==> config.mk <==
export PLATFORM = asap7
export DESIGN_NAME = rgb_pwm_bank_flat
export DESIGN_NICKNAME = d
export VERILOG_FILES = /design/src/rtl/rgb_pwm_pkg.sv /design/src/rtl/rgb_pwm_bank_if.sv /design/src/rtl/rgb_pwm_bank_channel.sv /design/src/rtl/rgb_pwm_bank.sv /design/src/flat_wrapper.sv
export SDC_FILE = /design/constraint.sdc
export NUM_CORES = 1
export LEC_CHECK = 0
export BUFFER_PORTS_ARGS = -buffer_cell BUFx3_ASAP7_75t_R
export CELL_PAD_IN_SITES_DETAIL_PLACEMENT = 0
export CELL_PAD_IN_SITES_GLOBAL_PLACEMENT = 2
export CORE_ASPECT_RATIO = 0.8
export CORE_MARGIN = 1.5
export CORE_UTILIZATION = 45
export CORNER = TC
export CTS_CLUSTER_SIZE = 40
export DETAILED_ROUTE_END_ITERATION = 8
export PLACE_DENSITY = 0.85
export SLEW_MARGIN = 10
export SYNTH_ARGS = -nofsm -noshare
export SYNTH_HDL_FRONTEND = slang
export SYNTH_HIERARCHICAL = 1
export SYNTH_MINIMUM_KEEP_SIZE = 0
export SYNTH_SLANG_ARGS = --single-unit
==> constraint.sdc <==
# times in ps, capacitances in fF
create_clock -name clk -period 410 [get_ports clk]
set_input_delay 41 -clock clk [delete_from_list [all_inputs] [get_ports clk]]
set_output_delay 41 -clock clk [all_outputs]
set_load 5 [all_outputs]
==> src/rtl/rgb_pwm_pkg.sv <==
// Shared types and wr_data field layout for the RGB PWM LED bank.
// wr_data layout, from MSB to LSB: {mode[1:0], r, g, b}, with b in the LSBs.
package rgb_pwm_pkg;

  typedef enum logic [1:0] {
    MODE_OFF   = 2'd0,
    MODE_ON    = 2'd1,
    MODE_BLINK = 2'd2,
    MODE_ALT   = 2'd3
  } mode_t;

  localparam int MODE_W = 2;

  function automatic int b_lsb(input int pwm_bits);
    return 0 * pwm_bits;
  endfunction

  function automatic int g_lsb(input int pwm_bits);
    return pwm_bits;
  endfunction

  function automatic int r_lsb(input int pwm_bits);
    return 2 * pwm_bits;
  endfunction

  function automatic int mode_lsb(input int pwm_bits);
    return 3 * pwm_bits;
  endfunction

  function automatic int cfg_width(input int pwm_bits);
    return 3 * pwm_bits + MODE_W;
  endfunction

endpackage

==> src/rtl/rgb_pwm_bank_if.sv <==
// Bus between the core's MMIO and the LED bank.
// master: drives the write port and observes the LED pins.
// slave : the LED bank, which takes writes and drives led_r/led_g/led_b/heartbeat.
interface rgb_pwm_bank_if
  import rgb_pwm_pkg::*;
#(
  parameter int NUM_CH   = 4,
  parameter int PWM_BITS = 8
);
  localparam int ADDR_W = (NUM_CH > 1) ? $clog2(NUM_CH) : 1;
  localparam int DATA_W = cfg_width(PWM_BITS);

  logic              wr_en;
  logic [ADDR_W-1:0] wr_addr;
  logic [DATA_W-1:0] wr_data;
  logic [NUM_CH-1:0] led_r;
  logic [NUM_CH-1:0] led_g;
  logic [NUM_CH-1:0] led_b;
  logic              heartbeat;

  modport master (
    output wr_en, wr_addr, wr_data,
    input  led_r, led_g, led_b, heartbeat
  );

  modport slave (
    input  wr_en, wr_addr, wr_data,
    output led_r, led_g, led_b, heartbeat
  );
endinterface

==> src/rtl/rgb_pwm_bank_channel.sv <==
// One RGB channel of the LED bank. It holds a shadow config and an active config,
// commits shadow to active at the PWM period boundary, and drives three registered
// PWM comparators.
// Ports: clk, reset (async, active-high), wr_hit_i (write aimed at this channel),
//        wr_data_i (new config), boundary_i (last tick of the period),
//        pwm_cnt_i (shared PWM counter), blink_i (free-running blink bit),
//        led_r_o/led_g_o/led_b_o (registered PWM outputs).
module pwm_channel
  import rgb_pwm_pkg::*;
#(
  parameter int PWM_BITS = 8,
  parameter int DATA_W   = 3 * PWM_BITS + 2
) (
  input  logic                clk,
  input  logic                reset,
  input  logic                wr_hit_i,
  input  logic [DATA_W-1:0]   wr_data_i,
  input  logic                boundary_i,
  input  logic [PWM_BITS-1:0] pwm_cnt_i,
  input  logic                blink_i,
  output logic                led_r_o,
  output logic                led_g_o,
  output logic                led_b_o
);

  typedef struct packed {
    mode_t               mode;
    logic [PWM_BITS-1:0] r;
    logic [PWM_BITS-1:0] g;
    logic [PWM_BITS-1:0] b;
  } chan_cfg_t;

  chan_cfg_t cfg_in;
  chan_cfg_t shadow_q, shadow_d;
  chan_cfg_t active_q, active_d;
  logic      gate;
  logic      led_r_q, led_g_q, led_b_q;

  assign cfg_in = chan_cfg_t'(wr_data_i);

  // A write landing in the boundary cycle is forwarded straight to active.
  // Otherwise it would sit in shadow for a whole extra period.
  always_comb begin
    shadow_d = shadow_q;
    active_d = active_q;
    if (wr_hit_i) shadow_d = cfg_in;
    if (boundary_i) active_d = wr_hit_i ? cfg_in : shadow_q;
  end

  always_comb begin
    gate = 1'b0;
    case (active_q.mode)
      MODE_OFF:   gate = 1'b0;
      MODE_ON:    gate = 1'b1;
      MODE_BLINK: gate = blink_i;
      MODE_ALT:   gate = ~blink_i;
      default:    gate = 1'b0;
    endcase
  end

  always_ff @(posedge clk or posedge reset) begin
    if (reset) begin
      shadow_q <= '0;
      active_q <= '0;
      led_r_q  <= 1'b0;
      led_g_q  <= 1'b0;
      led_b_q  <= 1'b0;
    end else begin
      shadow_q <= shadow_d;
      active_q <= active_d;
      led_r_q  <= gate && (active_q.r > pwm_cnt_i);
      led_g_q  <= gate && (active_q.g > pwm_cnt_i);
      led_b_q  <= gate && (active_q.b > pwm_cnt_i);
    end
  end

  assign led_r_o = led_r_q;
  assign led_g_o = led_g_q;
  assign led_b_o = led_b_q;

endmodule

==> src/rtl/rgb_pwm_bank.sv <==
// Board LED driver with NUM_CH RGB channels. Each colour has its own PWM duty.
// Each channel has an OFF/ON/BLINK/ALT mode.
// The prescaler, PWM counter and free-running blink counter are shared by all
// channels. Each channel lives in a pwm_channel instance.
// Ports: clk, reset (async, active-high), bus (rgb_pwm_bank_if.slave).
// The bus carries wr_en, wr_addr and wr_data in, and led_r, led_g, led_b and heartbeat out.
module rgb_pwm_bank
  import rgb_pwm_pkg::*;
#(
  parameter int NUM_CH    = 4,
  parameter int PWM_BITS  = 8,
  parameter int PRESCALE  = 64,
  parameter int BLINK_BIT = 22
) (
  input  logic          clk,
  input  logic          reset,
  rgb_pwm_bank_if.slave bus
);

  localparam int PS_W   = (PRESCALE > 1) ? $clog2(PRESCALE) : 1;
  localparam int ADDR_W = (NUM_CH > 1) ? $clog2(NUM_CH) : 1;
  localparam int DATA_W = cfg_width(PWM_BITS);
  localparam logic [PS_W-1:0]   PS_LAST  = PS_W'(PRESCALE - 1);
  localparam logic [ADDR_W:0]   CH_LIMIT = (ADDR_W + 1)'(NUM_CH);

  logic [PS_W-1:0]     presc_q, presc_d;
  logic [PWM_BITS-1:0] pwm_cnt_q, pwm_cnt_d;
  logic [BLINK_BIT:0]  free_cnt_q, free_cnt_d;
  logic                heartbeat_q;
  logic                tick;
  logic                boundary;
  logic                addr_ok;
  logic [NUM_CH-1:0]   led_r, led_g, led_b;

  // With PRESCALE=1 the prescaler stays at 0, which equals PS_LAST, so tick is constant 1.
  assign tick     = (presc_q == PS_LAST);
  assign boundary = tick && (pwm_cnt_q == '1);
  assign addr_ok  = ({1'b0, bus.wr_addr} < CH_LIMIT);

  always_comb begin
    presc_d    = tick ? '0 : presc_q + PS_W'(1);
    pwm_cnt_d  = tick ? pwm_cnt_q + PWM_BITS'(1) : pwm_cnt_q;
    free_cnt_d = free_cnt_q + (BLINK_BIT + 1)'(1);
  end

  always_ff @(posedge clk or posedge reset) begin
    if (reset) begin
      presc_q     <= '0;
      pwm_cnt_q   <= '0;
      free_cnt_q  <= '0;
      heartbeat_q <= 1'b0;
    end else begin
      presc_q     <= presc_d;
      pwm_cnt_q   <= pwm_cnt_d;
      free_cnt_q  <= free_cnt_d;
      heartbeat_q <= free_cnt_q[BLINK_BIT];
    end
  end

  for (genvar gi = 0; gi < NUM_CH; gi++) begin : g_ch
    logic wr_hit;
    assign wr_hit = bus.wr_en && addr_ok && (bus.wr_addr == ADDR_W'(gi));

    pwm_channel #(
      .PWM_BITS (PWM_BITS),
      .DATA_W   (DATA_W)
    ) u_ch (
      .clk        (clk),
      .reset      (reset),
      .wr_hit_i   (wr_hit),
      .wr_data_i  (bus.wr_data),
      .boundary_i (boundary),
      .pwm_cnt_i  (pwm_cnt_q),
      .blink_i    (free_cnt_q[BLINK_BIT]),
      .led_r_o    (led_r[gi]),
      .led_g_o    (led_g[gi]),
      .led_b_o    (led_b[gi])
    );
  end

  assign bus.led_r     = led_r;
  assign bus.led_g     = led_g;
  assign bus.led_b     = led_b;
  assign bus.heartbeat = heartbeat_q;

endmodule
==> src/flat_wrapper.sv <==
// flat-port wrapper written by rule: the top's interface ports become plain ports
module rgb_pwm_bank_flat import rgb_pwm_pkg::*;
#(
  parameter int NUM_CH    = 4,
  parameter int PWM_BITS  = 8,
  parameter int PRESCALE  = 64,
  parameter int BLINK_BIT = 22
)
  (clk, reset, bus_wr_en, bus_wr_addr, bus_wr_data, bus_led_r, bus_led_g, bus_led_b, bus_heartbeat);
  rgb_pwm_bank_if #(.NUM_CH(NUM_CH), .PWM_BITS(PWM_BITS)) bus_i ();
  input  logic clk;
  input  logic reset;
  input wire logic [$bits(bus_i.wr_en)-1:0] bus_wr_en;
  input wire logic [$bits(bus_i.wr_addr)-1:0] bus_wr_addr;
  input wire logic [$bits(bus_i.wr_data)-1:0] bus_wr_data;
  output wire logic [$bits(bus_i.led_r)-1:0] bus_led_r;
  output wire logic [$bits(bus_i.led_g)-1:0] bus_led_g;
  output wire logic [$bits(bus_i.led_b)-1:0] bus_led_b;
  output wire logic [$bits(bus_i.heartbeat)-1:0] bus_heartbeat;
  assign bus_i.wr_en = bus_wr_en;
  assign bus_i.wr_addr = bus_wr_addr;
  assign bus_i.wr_data = bus_wr_data;
  assign bus_led_r = bus_i.led_r;
  assign bus_led_g = bus_i.led_g;
  assign bus_led_b = bus_i.led_b;
  assign bus_heartbeat = bus_i.heartbeat;
  rgb_pwm_bank #(.NUM_CH(NUM_CH), .PWM_BITS(PWM_BITS), .PRESCALE(PRESCALE), .BLINK_BIT(BLINK_BIT)) u_core (.clk(clk), .reset(reset), .bus(bus_i));
endmodule
### After elaboration in Yosys (flattened, before gate mapping)

Cells that the tools add are included.

| operators by class | value |
|---|---|
| multiplexer cells | 9 |
| bitwise logic cells | 1 |
| add/subtract/negate cells | 3 |
| equality and inequality tests | 17 |
| $lt $le $gt $ge | 12 |
| reductions and logical operators | 22 |

Operators with widths:

| cell | number |
|---|---|
| $mux W26 | 4 |
| $gt A8 B8 Y1 | 12 |
| $add A23 B1 Y23 const B | 1 |
| $eq A2 B2 Y1 const B | 10 |
| $logic_and A1 B1 Y1 | 17 |
| $pmux W1 S4 | 4 |
| $eq A2 B1 Y1 const B | 5 |
| $logic_not A2 Y1 | 5 |
| $add A8 B1 Y8 const B | 1 |
| $eq A8 B8 Y1 const B | 1 |
| $add A6 B1 Y6 const B | 1 |
| $eq A6 B6 Y1 const B | 1 |
| $mux W6 | 1 |
| $not A1 Y1 | 1 |

| word-level totals | value |
|---|---|
| output and inout bits | 13 |
| input port bits | 31 |
| register bits | 258 |
| word-level logic and storage cells | 112 |

### Depth between registers and ports, before layout

Gate-level depths: netlist of the first run.

| depth | value |
|---|---|
| word-level depth | 3 |
| mapped depth | 8 |
| mapped depth without buffers | 7 |

### Hierarchy

Netlist of the first run, hierarchy kept.

Modules (own cells, without submodules):

| module | seq. area each (um2) | times used | cells an instance | area an instance (um2) |
|---|---|---|---|---|
| pwm_channel | 20.849 | 4 | 260 | 42.719 |
| rgb_pwm_bank | 14.405 | 1 | 134 | 24.451 |

### Worst setup path after synthesis of the first run

No wires, ideal clock.

| path | value |
|---|---|
| path kind | register to register |
| from | register u_core.presc_q[0] |
| to | register u_core/g_ch[0].u_ch/active_q[19] (netlist name) |
| data arrival time | 356.8 ps |
| data required time | 391.1 ps |
| path buffers | 1 |
| period minus slack after synthesis | 375.7 ps |
| cell stages (with the launch flop) | 9 |
| setup slack | 34.3 ps |
| library setup time | 18.9 ps |
| cells stage by stage | DFFASRHQNx1 -> OR5x1 -> OR2x2 -> OR3x1 -> NOR2x1 -> INVx1 -> BUFx2 -> NAND2x1 -> OA21x2 |

| on the way | value |
|---|---|
| cells in the longest elaborated chain, start to end | 2 |

Ends and longest elaborated chain:

| item | RTL line | source |
|---|---|---|
| start: declaration | rgb_pwm_bank.sv:26 | `logic [PS_W-1:0] presc_q, presc_d;` |
| start signal: assignment | rgb_pwm_bank.sv:53 | `presc_q <= presc_d;` |
| $eq A6 B6 Y1 | rgb_pwm_bank.sv:36 | `assign tick = (presc_q == PS_LAST);` |
| $logic_and A1 B1 Y1 | rgb_pwm_bank.sv:37 | `assign boundary = tick && (pwm_cnt_q == '1);` |
| named net u_core.boundary | rgb_pwm_bank.sv:31 | `logic boundary;` |
| end signal: assignment | rgb_pwm_bank_channel.sv:70 | `active_q <= active_d;` |
| end: declaration | rgb_pwm_bank_channel.sv:35 | `chan_cfg_t active_q, active_d;` |

The timed path passes the listed nets, and every way through them passes these cells.
A chain may end at the register's enable or synchronous reset.

### Worst setup path in the final report of the first run

| path | value |
|---|---|
| from | register u_core.presc_q[0] |
| to | register u_core/g_ch[2].u_ch/active_q[25] (netlist name) |

| on the way | value |
|---|---|
| cells in the longest elaborated chain, start to end | 2 |

Ends and longest elaborated chain:

| item | RTL line |
|---|---|
| $eq A6 B6 Y1 | rgb_pwm_bank.sv:36 |
| $logic_and A1 B1 Y1 | rgb_pwm_bank.sv:37 |
| named net u_core.boundary | rgb_pwm_bank.sv:31 |
| end signal: assignment | rgb_pwm_bank_channel.sv:70 |
| end: declaration | rgb_pwm_bank_channel.sv:35 |

The timed path passes the listed nets, and every way through them passes these cells.

==> results of run 1 <==
==> synth_stat cells (13+ instances only) <==
cell                       n
OAI22x1_ASAP7_75t_R       24
AO21x1_ASAP7_75t_R       104
OA21x2_ASAP7_75t_R       117
BUFx6f_ASAP7_75t_R        13
AND2x2_ASAP7_75t_R        13
NAND2x1_ASAP7_75t_R      140
XOR2x2_ASAP7_75t_R        77
AND4x2_ASAP7_75t_R        24
INVx1_ASAP7_75t_R         43
XOR2x1_ASAP7_75t_R        24
NOR2x1_ASAP7_75t_R       129
DFFASRHQNx1_ASAP7_75t_R  258
OR2x2_ASAP7_75t_R         17
OR5x1_ASAP7_75t_R         16
OR3x1_ASAP7_75t_R         14
BUFx2_ASAP7_75t_R         48
==> cell families after synthesis <==
family                 synth area share
AND/OR/NAND/NOR                  0.1961
AO/OA/AOI/OAI                    0.1656
flip-flops                       0.5007
buffers and inverters           0.04262
XOR/XNOR                        0.09383
other                          0.001120
==> through the flow <==
| step | setup slack (ps) | util | hold slack [ps] | total power [mW] | cell area, sq um |
|---|---|---|---|---|---|
| 5_1_grt | 11.01 | 0.5188 | 0.1901 | 1.354 | 221.7 |
| 3_5_place_dp | 21.48 | 0.4944 | 57.49 | 0.7481 | 211.3 |
| 3_3_place_gp | 28.11 | 0.4944 | 56.68 | 0.7462 | 211.3 |
| 6_report | 20.09 | 0.5188 | 4.193 | 1.314 | 221.7 |
| 4_1_cts | 12.46 | 0.5180 | 0.1179 | 1.321 | 221.4 |
| 2_1_floorplan | 34.30 | - | 49.92 | 0.7197 | 206.4 |
==> sequential cells by signal, summed over array words and instances, names as in the netlist <==
name / cells
u_core/bus.heartbeat: 1
u_core/free_cnt_q: 23
u_core/g_ch.u_ch/active_q: 104
u_core/g_ch.u_ch/led_b_o: 4
u_core/g_ch.u_ch/led_g_o: 4
u_core/g_ch.u_ch/led_r_o: 4
u_core/g_ch.u_ch/shadow_q: 104
u_core/presc_q: 6
u_core/pwm_cnt_q: 8
==> placed cells by master, fill, tap and decap left out, types with 13 or more instances in the layout <==
master,Yosys,layout
AND2x2_ASAP7_75t_R,13,13
AND4x2_ASAP7_75t_R,24,24
AO21x1_ASAP7_75t_R,104,104
BUFx16f_ASAP7_75t_R,0,14
BUFx2_ASAP7_75t_R,48,59
BUFx3_ASAP7_75t_R,12,65
DFFASRHQNx1_ASAP7_75t_R,258,258
INVx1_ASAP7_75t_R,43,32
NAND2x1_ASAP7_75t_R,140,140
NOR2x1_ASAP7_75t_R,129,128
OA21x2_ASAP7_75t_R,117,117
OAI22x1_ASAP7_75t_R,24,24
OR2x2_ASAP7_75t_R,17,17
OR3x1_ASAP7_75t_R,14,14
OR5x1_ASAP7_75t_R,16,16
TIEHIx1_ASAP7_75t_R,5,258
XOR2x1_ASAP7_75t_R,24,24
XOR2x2_ASAP7_75t_R,77,77
==> layer usage <==
metal | track usage | part of all wire | vias up
M1 | - | - | 4327
M2 | 0.2186 | 0.45 | 7181
M3 | 0.1550 | 0.45 | 523
M4 | 0.01479 | 0.076 | 56
M5 | 0.01139 | 0.021 | 0
M6 | 0 | 0 | 0
M7 | 0 | 0 | -
==> area by class of cell <==
type	count	share of cell area
Sequential cell	258	0.4411
Multi-Input combinational cell	795	0.4016
Timing Repair Buffer	132	0.05123
Tie cell	258	0.05090
Clock buffer	24	0.02736
Tap cell	136	0.01789
Inverter	43	0.009207
Clock inverter	2	0.0006576
==> path summary, 6_finish.rpt <==
kind	start	to	slack (ps)	depth (start not counted)
max	u_core/presc_q[0]	u_core/g_ch[2].u_ch/active_q[25]	20	8
min	bus_wr_data[19]	u_core/g_ch[0].u_ch/shadow_q[19]	4	3
max reg2reg	u_core/presc_q[0]	u_core/g_ch[2].u_ch/active_q[25]	20	8
min reg2reg	u_core/presc_q[0]	u_core/presc_q[0]	61	0
max in group asynchronous	reset	u_core/g_ch[2].u_ch/shadow_q[16]	293	4
min in group asynchronous	reset	u_core/g_ch[2].u_ch/active_q[6]	5	3
==> what timing repair did <==
item / 4_1_cts / 5_1_grt
setup buffers: 0 / 0
hold buffers: 53 / 4
endpoints found under the setup margin: 0 / 7
gates resized for setup: 0 / 1
hold endpoints to repair: 129 / 7
==> tightest hold or removal path, cell delays in order <==
cell                delay [ps]
BUFx2_ASAP7_75t_R           15
BUFx3_ASAP7_75t_R           22
AO21x1_ASAP7_75t_R          24
==> report_power, final <==
| group | total (mW) | internal [mW] | leakage, nW | switching (mW) |
|---|---|---|---|---|
| clock | 0.567 | 0.308 | 9.43 | 0.259 |
| sequential | 0.580 | 0.557 | 39.9 | 0.0222 |
| combinational | 0.168 | 0.0698 | 130 | 0.0976 |
==> flow_summary.ini, run 1 <==
[placement]
dp_hpwl_um = 2647
count_of_placed_standard_cells_including_taps = 1565
gp_routability_congestion = 0.5668
io_buffer_count = 43

[cts]
clock_latency_ps = 87
clock_tree.root_cell = BUFx8_ASAP7_75t_R
cts-root-to-sink-buffers = 3
cts_made_buffers = 16
clk_transition_reported_paths_ps = 19
htreeDepth = 1
tritoncts_num_sinks = 258
cts_tree = built

[yosys]
yosys_register_bits = 258
synth.yosys.seq_area_share = 0.5007
yosysUniqueCellTypes = 30
syn_area_per_cell_sq_um = 0.1664
netlist_instances = 1174
synthesis_warnings = 37
yosysTopAreaCellShare = 0.5007
synth.area.top_cells = DFFASRHQNx1_ASAP7_75t_R, XOR2x2_ASAP7_75t_R, NAND2x1_ASAP7_75t_R
yosys_most_used_dff = DFFASRHQNx1_ASAP7_75t_R
synth.cell_area_sq_um = 195.3
share_of_synthesized_registers_carrying_an_async_set_or_reset = 1.000
synthDominantAreaCellType = DFFASRHQNx1_ASAP7_75t_R

[sta]
slew_headroom = 0.1881
setup-violations-final = 0
finalCritPeriodShare = 0.9510
final.setup_skew_ps = 10.04
hold_violations = 0
timing.final.crit_period_ps = 389.9
top_achievable_clock_speed_mhz = 2565
rsz0062_at_grt = no
timing.final.max_slew_violations = 0
tns_ps = 0
worst_slew_pin_slew_ps = 259.8

[grt]
grt_pass1_wl_um = 5951
grt_overflow_total = 0
grt_start_max_net_pins = 56
grt_use_total = 0.08158
grt_pass1_vias = 10540

[setup_path]
crit_path_top_delay_cell = DFFASRHQNx1_ASAP7_75t_R
cpLargestDelayFamily = simple AND/OR/NAND/NOR gates
crit_type = flop to flop
worst_ep_required_time_ps = 473
arrival_ps = 453
setup.worst_path.start_class = flop
crit_chain = OR5x1, OR2x2, OR3x1, NOR2x2, INVx2, BUFx3, NAND2x1, OA21x2
path_buf_inv = 2
sort_of_element_at_the_end_of_the_critical_path = flop
worst_path_largest_cell_delay_ps = 78
critPathMaxFanout = 28

[floorplanning]
start_util = 0.4571
ios = 44
die_width_um = 26.29
std_cell_rows = 68
placeableCoreArea_sq_um = 427.3
floorplan.die_area_sq_um = 568.8
die_h_um = 21.63

[drt]
via_per_inst = 7.334
via_count = 12090
m4_wirelength_um = 295
drt_wl_total_um = 3901
drt_pre_antenna_iters = 4
drc = 0
drt_iter0_drc = 226
wirelength_per_cell_um = 2.367
m3_wirelength_um = 1773
m2_length_um = 1750
drt.antenna.violating_nets = 0

[power_and_ir_drop]
power_density_mw_per_mm2 = 5927
cellLeakagePower_nw = 179.2
irDropWorstVdd_mv = 2.551

[final_layout]
instances_no_fill = 1648
fillCellCount = 2164
syn_to_final_growth_pct = 13.50
final_nets = 1535
antennaDiodeCount = 0
seqCellArea_sq_um = 97.80
multi_input_comb_area_sq_um = 89.04
final_layout_size_suffix_gt1_frac = 0.3095

[job]
max_cap_violations = 0

[min_path]
hold_path_class = primary input to flop

[status]
run_status = complete, no violations
No activity file was read; power rests on OpenSTA's default activity.
==> run 2, diff against run 1 <==
ABC_AREA = 1   (was not set)
PLACE_DENSITY = 0.87   (was 0.85)
==> run 2 against run 1 <==
Effect of this change: flip-flop and latch count unchanged; design area up 4.5%; largest cell class unchanged; highest routed layer unchanged; via count up 2.3%; final cell count up 10%.
==> flow_summary.ini, run 2 <==
[cts]
clock_latency_ps = 85
clock_tree.root_cell = BUFx8_ASAP7_75t_R
htreeDepth = 1
cts_resized = 0
cts_tree = built
cts-root-to-sink-buffers = 3
cts_made_buffers = 16
clk_transition_reported_paths_ps = 21
tritoncts_num_sinks = 258

[floorplanning]
die_width_um = 26.97
ios = 44
start_util = 0.4576
floorplan.die_area_sq_um = 598.2
std_cell_rows = 70
placeableCoreArea_sq_um = 452.1
die_h_um = 22.18

[final_layout]
fin_util = 0.5125
final_nets = 1693
instances_no_fill = 1812
finalInstanceArea_sq_um = 231.7
final_layout_size_suffix_gt1_frac = 0.2303
top_regs = u_core/g_ch.u_ch/active_q: 104 flops, u_core/g_ch.u_ch/shadow_q: 104 flops, u_core/free_cnt_q: 23 flops
most-common-layout-cells = NOR2x1_ASAP7_75t_R, DFFASRHQNx1_ASAP7_75t_R, TIEHIx1_ASAP7_75t_R
antennaDiodeCount = 0
syn_to_final_growth_pct = 11.99
final_common_cell = NOR2x1_ASAP7_75t_R

[grt]
grt_pass1_vias = 10860
grt_overflow_total = 0
grt_pass1_wl_um = 5993
grt_use_total = 0.07816
grt_start_max_net_pins = 67

[yosys]
syn_area_per_cell_sq_um = 0.1544
share_of_synthesized_registers_carrying_an_async_set_or_reset = 1.000
synthesis_warnings = 37
yosysTopAreaCellShare = 0.4727
synth.top_cells.by_count = NOR2x1_ASAP7_75t_R, DFFASRHQNx1_ASAP7_75t_R, AO21x1_ASAP7_75t_R, INVx1_ASAP7_75t_R, OAI21x1_ASAP7_75t_R
netlist_instances = 1340
synth.yosys.seq_area_share = 0.4727
cell_with_the_most_instances_after_synthesis = NOR2x1_ASAP7_75t_R
synth.area.top_cells = DFFASRHQNx1_ASAP7_75t_R, NOR2x1_ASAP7_75t_R, AO21x1_ASAP7_75t_R
synth.cell_area_sq_um = 206.9
yosys_register_bits = 258
yosys_most_used_dff = DFFASRHQNx1_ASAP7_75t_R
synthDominantAreaCellType = DFFASRHQNx1_ASAP7_75t_R
yosysUniqueCellTypes = 33

[power_and_ir_drop]
p_clk_frac = 0.426
p_total_mw = 1.306
power.sequential.fraction = 0.443
irDropWorstVdd_mv = 2.751
fraction_of_power_spent_switching_nets = 0.2917
reported_net_switching_power_uw = 380.8
power_density_mw_per_mm2 = 5634
cellLeakagePower_nw = 185.9
internal_power_uw = 924.6
pwr-share-comb = 0.131

[placement]
dp_hpwl_um = 2590
io_buffer_count = 43
gp_routability_congestion = 0.5405
count_of_placed_standard_cells_including_taps = 1728
placedInstanceArea_sq_um = 221.3

[drt]
wirelength_per_cell_um = 2.127
drt_wl_total_um = 3854
drt_pre_antenna_iters = 4
via_count = 12360
drt_iter0_drc = 308
drc = 0
drt.antenna.violating_nets = 0
via_per_inst = 6.821

[setup_path]
worst_ep_required_time_ps = 473
arrival_ps = 416
setup.worst_path.start_class = flop
ff2ff_setup_slack_ps = 57
sort_of_element_at_the_end_of_the_critical_path = flop
critPathMaxFanout = 41
crit_type = flop to flop

[sta]
final.setup_skew_ps = 8.755
worst_slew_pin_slew_ps = 259.7
setup-violations-final = 0
slew_headroom = 0.1885
tns_ps = 0
top_achievable_clock_speed_mhz = 2834
timing.final.max_slew_violations = 0
finalCritPeriodShare = 0.8605
hold_violations = 0
rsz0062_at_grt = no
timing.final.crit_period_ps = 352.8

[min_path]
hold_path_class = primary input to flop

[status]
run_status = complete, no violations

[job]
max_cap_violations = 0
-- run 2: kinds of logic after synthesis --
kind of cell,share of synthesized area
simple gates,0.2420
compound gates,0.1370
flops,0.4727
buf+inv,0.05736
xor+xnor,0.06906
fa+ha+maj,0.02086
other cells,0.001057
-- run 2: path summary, 6_finish.rpt --
path,startpoint,to,depth (start not counted)
min in group asynchronous,reset,u_core/g_ch[3].u_ch/shadow_q[1],3
worst max-delay path,u_core/pwm_cnt_q[1],u_core/g_ch[3].u_ch/active_q[13],8
worst min register to register,u_core/presc_q[0],u_core/presc_q[0],0
max in group asynchronous,reset,u_core/g_ch[1].u_ch/shadow_q[25],4
worst max register to register,u_core/pwm_cnt_q[1],u_core/g_ch[3].u_ch/active_q[13],8
worst min-delay path,bus_wr_data[21],u_core/g_ch[3].u_ch/shadow_q[21],3
-- run 2: worst max-delay path, cell delays in order, from the launching register on --
cell and delay (ps):
DFFASRHQNx1_ASAP7_75t_R 78, NOR2x2_ASAP7_75t_R 27, NAND2x2_ASAP7_75t_R 25, NOR3x1_ASAP7_75t_R 25, NAND2x1_ASAP7_75t_R 24, NOR2x2_ASAP7_75t_R 42, BUFx10_ASAP7_75t_R 51, NOR2x1_ASAP7_75t_R 19
AO21x1_ASAP7_75t_R 18
-- run 2: cell type report --
| type | instances | area (sq um) |
|---|---|---|
| fill | 2317 | 220.4 |
| sequential | 258 | 97.80 |
| multi-input combinational | 913 | 97.02 |
| tie | 258 | 11.28 |
| timing repair buffer | 124 | 11.14 |
| clock buffer | 25 | 5.803 |
| inverter | 91 | 4.082 |
| tap | 140 | 4.082 |
| clock inverter | 3 | 0.5103 |
-- run 2: metrics by stage --
| stage | setup WS, ps | hold slack (ps) |
|---|---|---|
| final | 57.19 | 0.1079 |
| after global routing | 38.86 | 0.1113 |
| after CTS | 61.48 | 0.6274 |
| after detailed placement | 68.74 | 56.58 |
| after global placement | 69.84 | 56.16 |
| after floorplan | 101.0 | 50.23 |
-- run 2: power by group through the flow --
| stage | clock, mW | combinational (mW) | sequential [mW] |
|---|---|---|---|
| finish | 0.556 | 0.171 | 0.579 |
| global route | 0.585 | 0.181 | 0.580 |
| floorplan | 0 | 0.136 | 0.590 |
| global placement | 0 | 0.159 | 0.591 |
| CTS | 0.565 | 0.170 | 0.580 |
| detailed placement | 0 | 0.160 | 0.591 |
-- run 2: what timing repair did --
item,CTS,global route
setup buffers,0,0
hold endpoints to repair,138,0
hold buffers,56,0
-- run 2: per-layer routing --
metal,vias to the layer above,share of wire,wire [um],GRT usage
M1,4594,-,-,-
M2,7174,0.43,1659,0.2054
M3,545,0.47,1818,0.1524
M4,47,0.080,308,0.01414
M5,0,0.018,68,0.01002
M6,0,0,0,0
M7,-,0,0,0
==> run 3, diff against run 2 <==
REMOVE_ABC_BUFFERS = 1   (was not set)
==> run 3 against run 2 <==
Effect of this change: sequential power is essentially flat; critical path depth unchanged; largest cell class unchanged; design area is 0.42% lower; total power increased by 0.94%; largest power group unchanged; critical path type unchanged.
==> flow_summary.ini, run 3 (synthesis gave the netlist of run 2 again) <==
[status]
run_status = complete, no violations

[grt]
grt_overflow_total = 0
grt_pass1_wl_um = 5626
grt_start_max_net_pins = 66
grt_use_total = 0.07098
grt_pass1_vias = 10920

[floorplanning]
die_width_um = 26.97
floorplan.die_area_sq_um = 598.2
start_util = 0.4576
placeableCoreArea_sq_um = 452.1
std_cell_rows = 70
ios = 44
die_h_um = 22.18

[setup_path]
crit_type = flop to flop
number_of_cells_on_the_worst_reg_to_reg_path = 8
reg2reg_from = u_core/pwm_cnt_q[1]
ff2ff_setup_slack_ps = 69
arrival_ps = 404
rr_endpoint = u_core/g_ch[3].u_ch/active_q[21]
timing.critical_path.from = u_core/pwm_cnt_q[1]
critPathMaxFanout = 65
worstSetupEndpoint = u_core/g_ch[3].u_ch/active_q[21]
sort_of_element_at_the_end_of_the_critical_path = flop
worst_ep_required_time_ps = 473
setup.worst_path.start_class = flop

[drt]
wirelength_per_cell_um = 1.916
via_per_inst = 6.661
drt.antenna.violating_nets = 0
via_count = 12040
drc = 0
drt_pre_antenna_iters = 4
drt_iter0_drc = 286
drt_wl_total_um = 3463

[min_path]
hold_path_class = primary input to async pin

[placement]
gp_routability_congestion = 0.5275
dp_hpwl_um = 2362
place_ws_ps = 83.97
io_buffer_count = 43
count_of_placed_standard_cells_including_taps = 1726

[sta]
top_achievable_clock_speed_mhz = 2932
finalCritPeriodShare = 0.8320
worst_slew_pin_slew_ps = 258.1
timing.final.max_slew_violations = 0
timing.final.crit_period_ps = 341.1
hold-worst-slack_ps = 9.647
setup-violations-final = 0
final.setup_skew_ps = 7.834
worst_slack_ps = 68.88
slew_headroom = 0.1935
hold_violations = 0
rsz0062_at_grt = no

[power_and_ir_drop]
irDropWorstVdd_mv = 2.674
cellLeakagePower_nw = 183.6
p_total_mw = 1.318
power_density_mw_per_mm2 = 5711

[final_layout]
final_layout_size_suffix_gt1_frac = 0.2280
fillCellCount = 2373
syn_to_final_growth_pct = 11.53
final_nets = 1688
antennaDiodeCount = 0
instances_no_fill = 1807
top_regs = u_core/g_ch.u_ch/active_q: 104 flops, u_core/g_ch.u_ch/shadow_q: 104 flops, u_core/free_cnt_q: 23 flops
most-common-layout-cells = NOR2x1_ASAP7_75t_R, DFFASRHQNx1_ASAP7_75t_R, TIEHIx1_ASAP7_75t_R
multi_input_comb_area_sq_um = 97.02
seqCellArea_sq_um = 97.80
final_common_cell = NOR2x1_ASAP7_75t_R

[cts]
cts_made_buffers = 16
clk_transition_reported_paths_ps = 16
cts-root-to-sink-buffers = 3
cts_tree = built
clock_tree.root_cell = BUFx8_ASAP7_75t_R
clock_latency_ps = 85
htreeDepth = 1
tritoncts_num_sinks = 258

[job]
max_cap_violations = 0
[run 3: power by group]
| group | leakage (nW) | total [mW] | internal, mW | switching, mW |
|---|---|---|---|---|
| sequential | 39.8 | 0.579 | 0.557 | 0.0223 |
| clock | 9.55 | 0.570 | 0.309 | 0.262 |
| combinational | 134 | 0.169 | 0.0741 | 0.0943 |
| total | 184 | 1.32 | 0.939 | 0.378 |
[run 3: cell type report]
cell class | instances | area share
Multi-Input combinational cell | 913 | 0.4204
Clock inverter | 3 | 0.001137
Tap cell | 140 | 0.01769
Clock buffer | 25 | 0.02628
Inverter | 91 | 0.01769
Tie cell | 258 | 0.04890
Sequential cell | 258 | 0.4238
Timing Repair Buffer | 119 | 0.04404
[run 3: how the worst min path moves through the flow]
stage | from | endpoint | slack [ps] | cells after the start
after floorplan | bus_wr_data[11] | u_core/g_ch[0].u_ch/shadow_q[11] | 50 | 1
after global placement | u_core/free_cnt_q[0] | u_core/free_cnt_q[0] | 56 | 0
after detailed placement | u_core/free_cnt_q[0] | u_core/free_cnt_q[0] | 57 | 0
after CTS | reset | u_core/g_ch[2].u_ch/shadow_q[11] | 10 | 3
after global routing | bus_wr_data[8] | u_core/g_ch[0].u_ch/shadow_q[8] | 10 | 4
final | reset | u_core/g_ch[2].u_ch/shadow_q[11] | 10 | 3
[run 3: through the flow]
stage / TNS (ps) / utilization / instance area, sq um
CTS: 0 / 0.5104 / 230.8
global route: 0 / 0.5104 / 230.8
detailed placement: 0 / 0.4878 / 220.6
floorplan: -27047 / - / 210.1
global placement: 0 / 0.4878 / 220.6
finish: 0 / 0.5104 / 230.8
[run 3: per-layer routing]
metal | routed length (um) | GRT usage | up-vias
M7 | 0 | 0 | -
M3 | 1620 | 0.1386 | 425
M4 | 204 | 0.01196 | 53
M1 | - | - | 4587
M5 | 82 | 0.01219 | 0
M6 | 0 | 0 | 0
M2 | 1555 | 0.1843 | 6972
[run 3: critical path, stage by stage (launching register included)]
cell and delay, ps:
DFFASRHQNx1_ASAP7_75t_R 78, NOR2x2_ASAP7_75t_R 28, NAND2x2_ASAP7_75t_R 25, NOR3x1_ASAP7_75t_R 24, NAND2x1_ASAP7_75t_R 24, NOR2x2_ASAP7_75t_R 23, BUFx6f_ASAP7_75t_R 44, NOR2x1_ASAP7_75t_R 22
AO21x1_ASAP7_75t_R 19
[run 3: what timing repair did]
action / CTS / global route
setup buffers: 0 / 0
endpoints found under the hold margin: 195 / 0
gates resized for setup: 0 / 0
hold buffers: 53 / 0
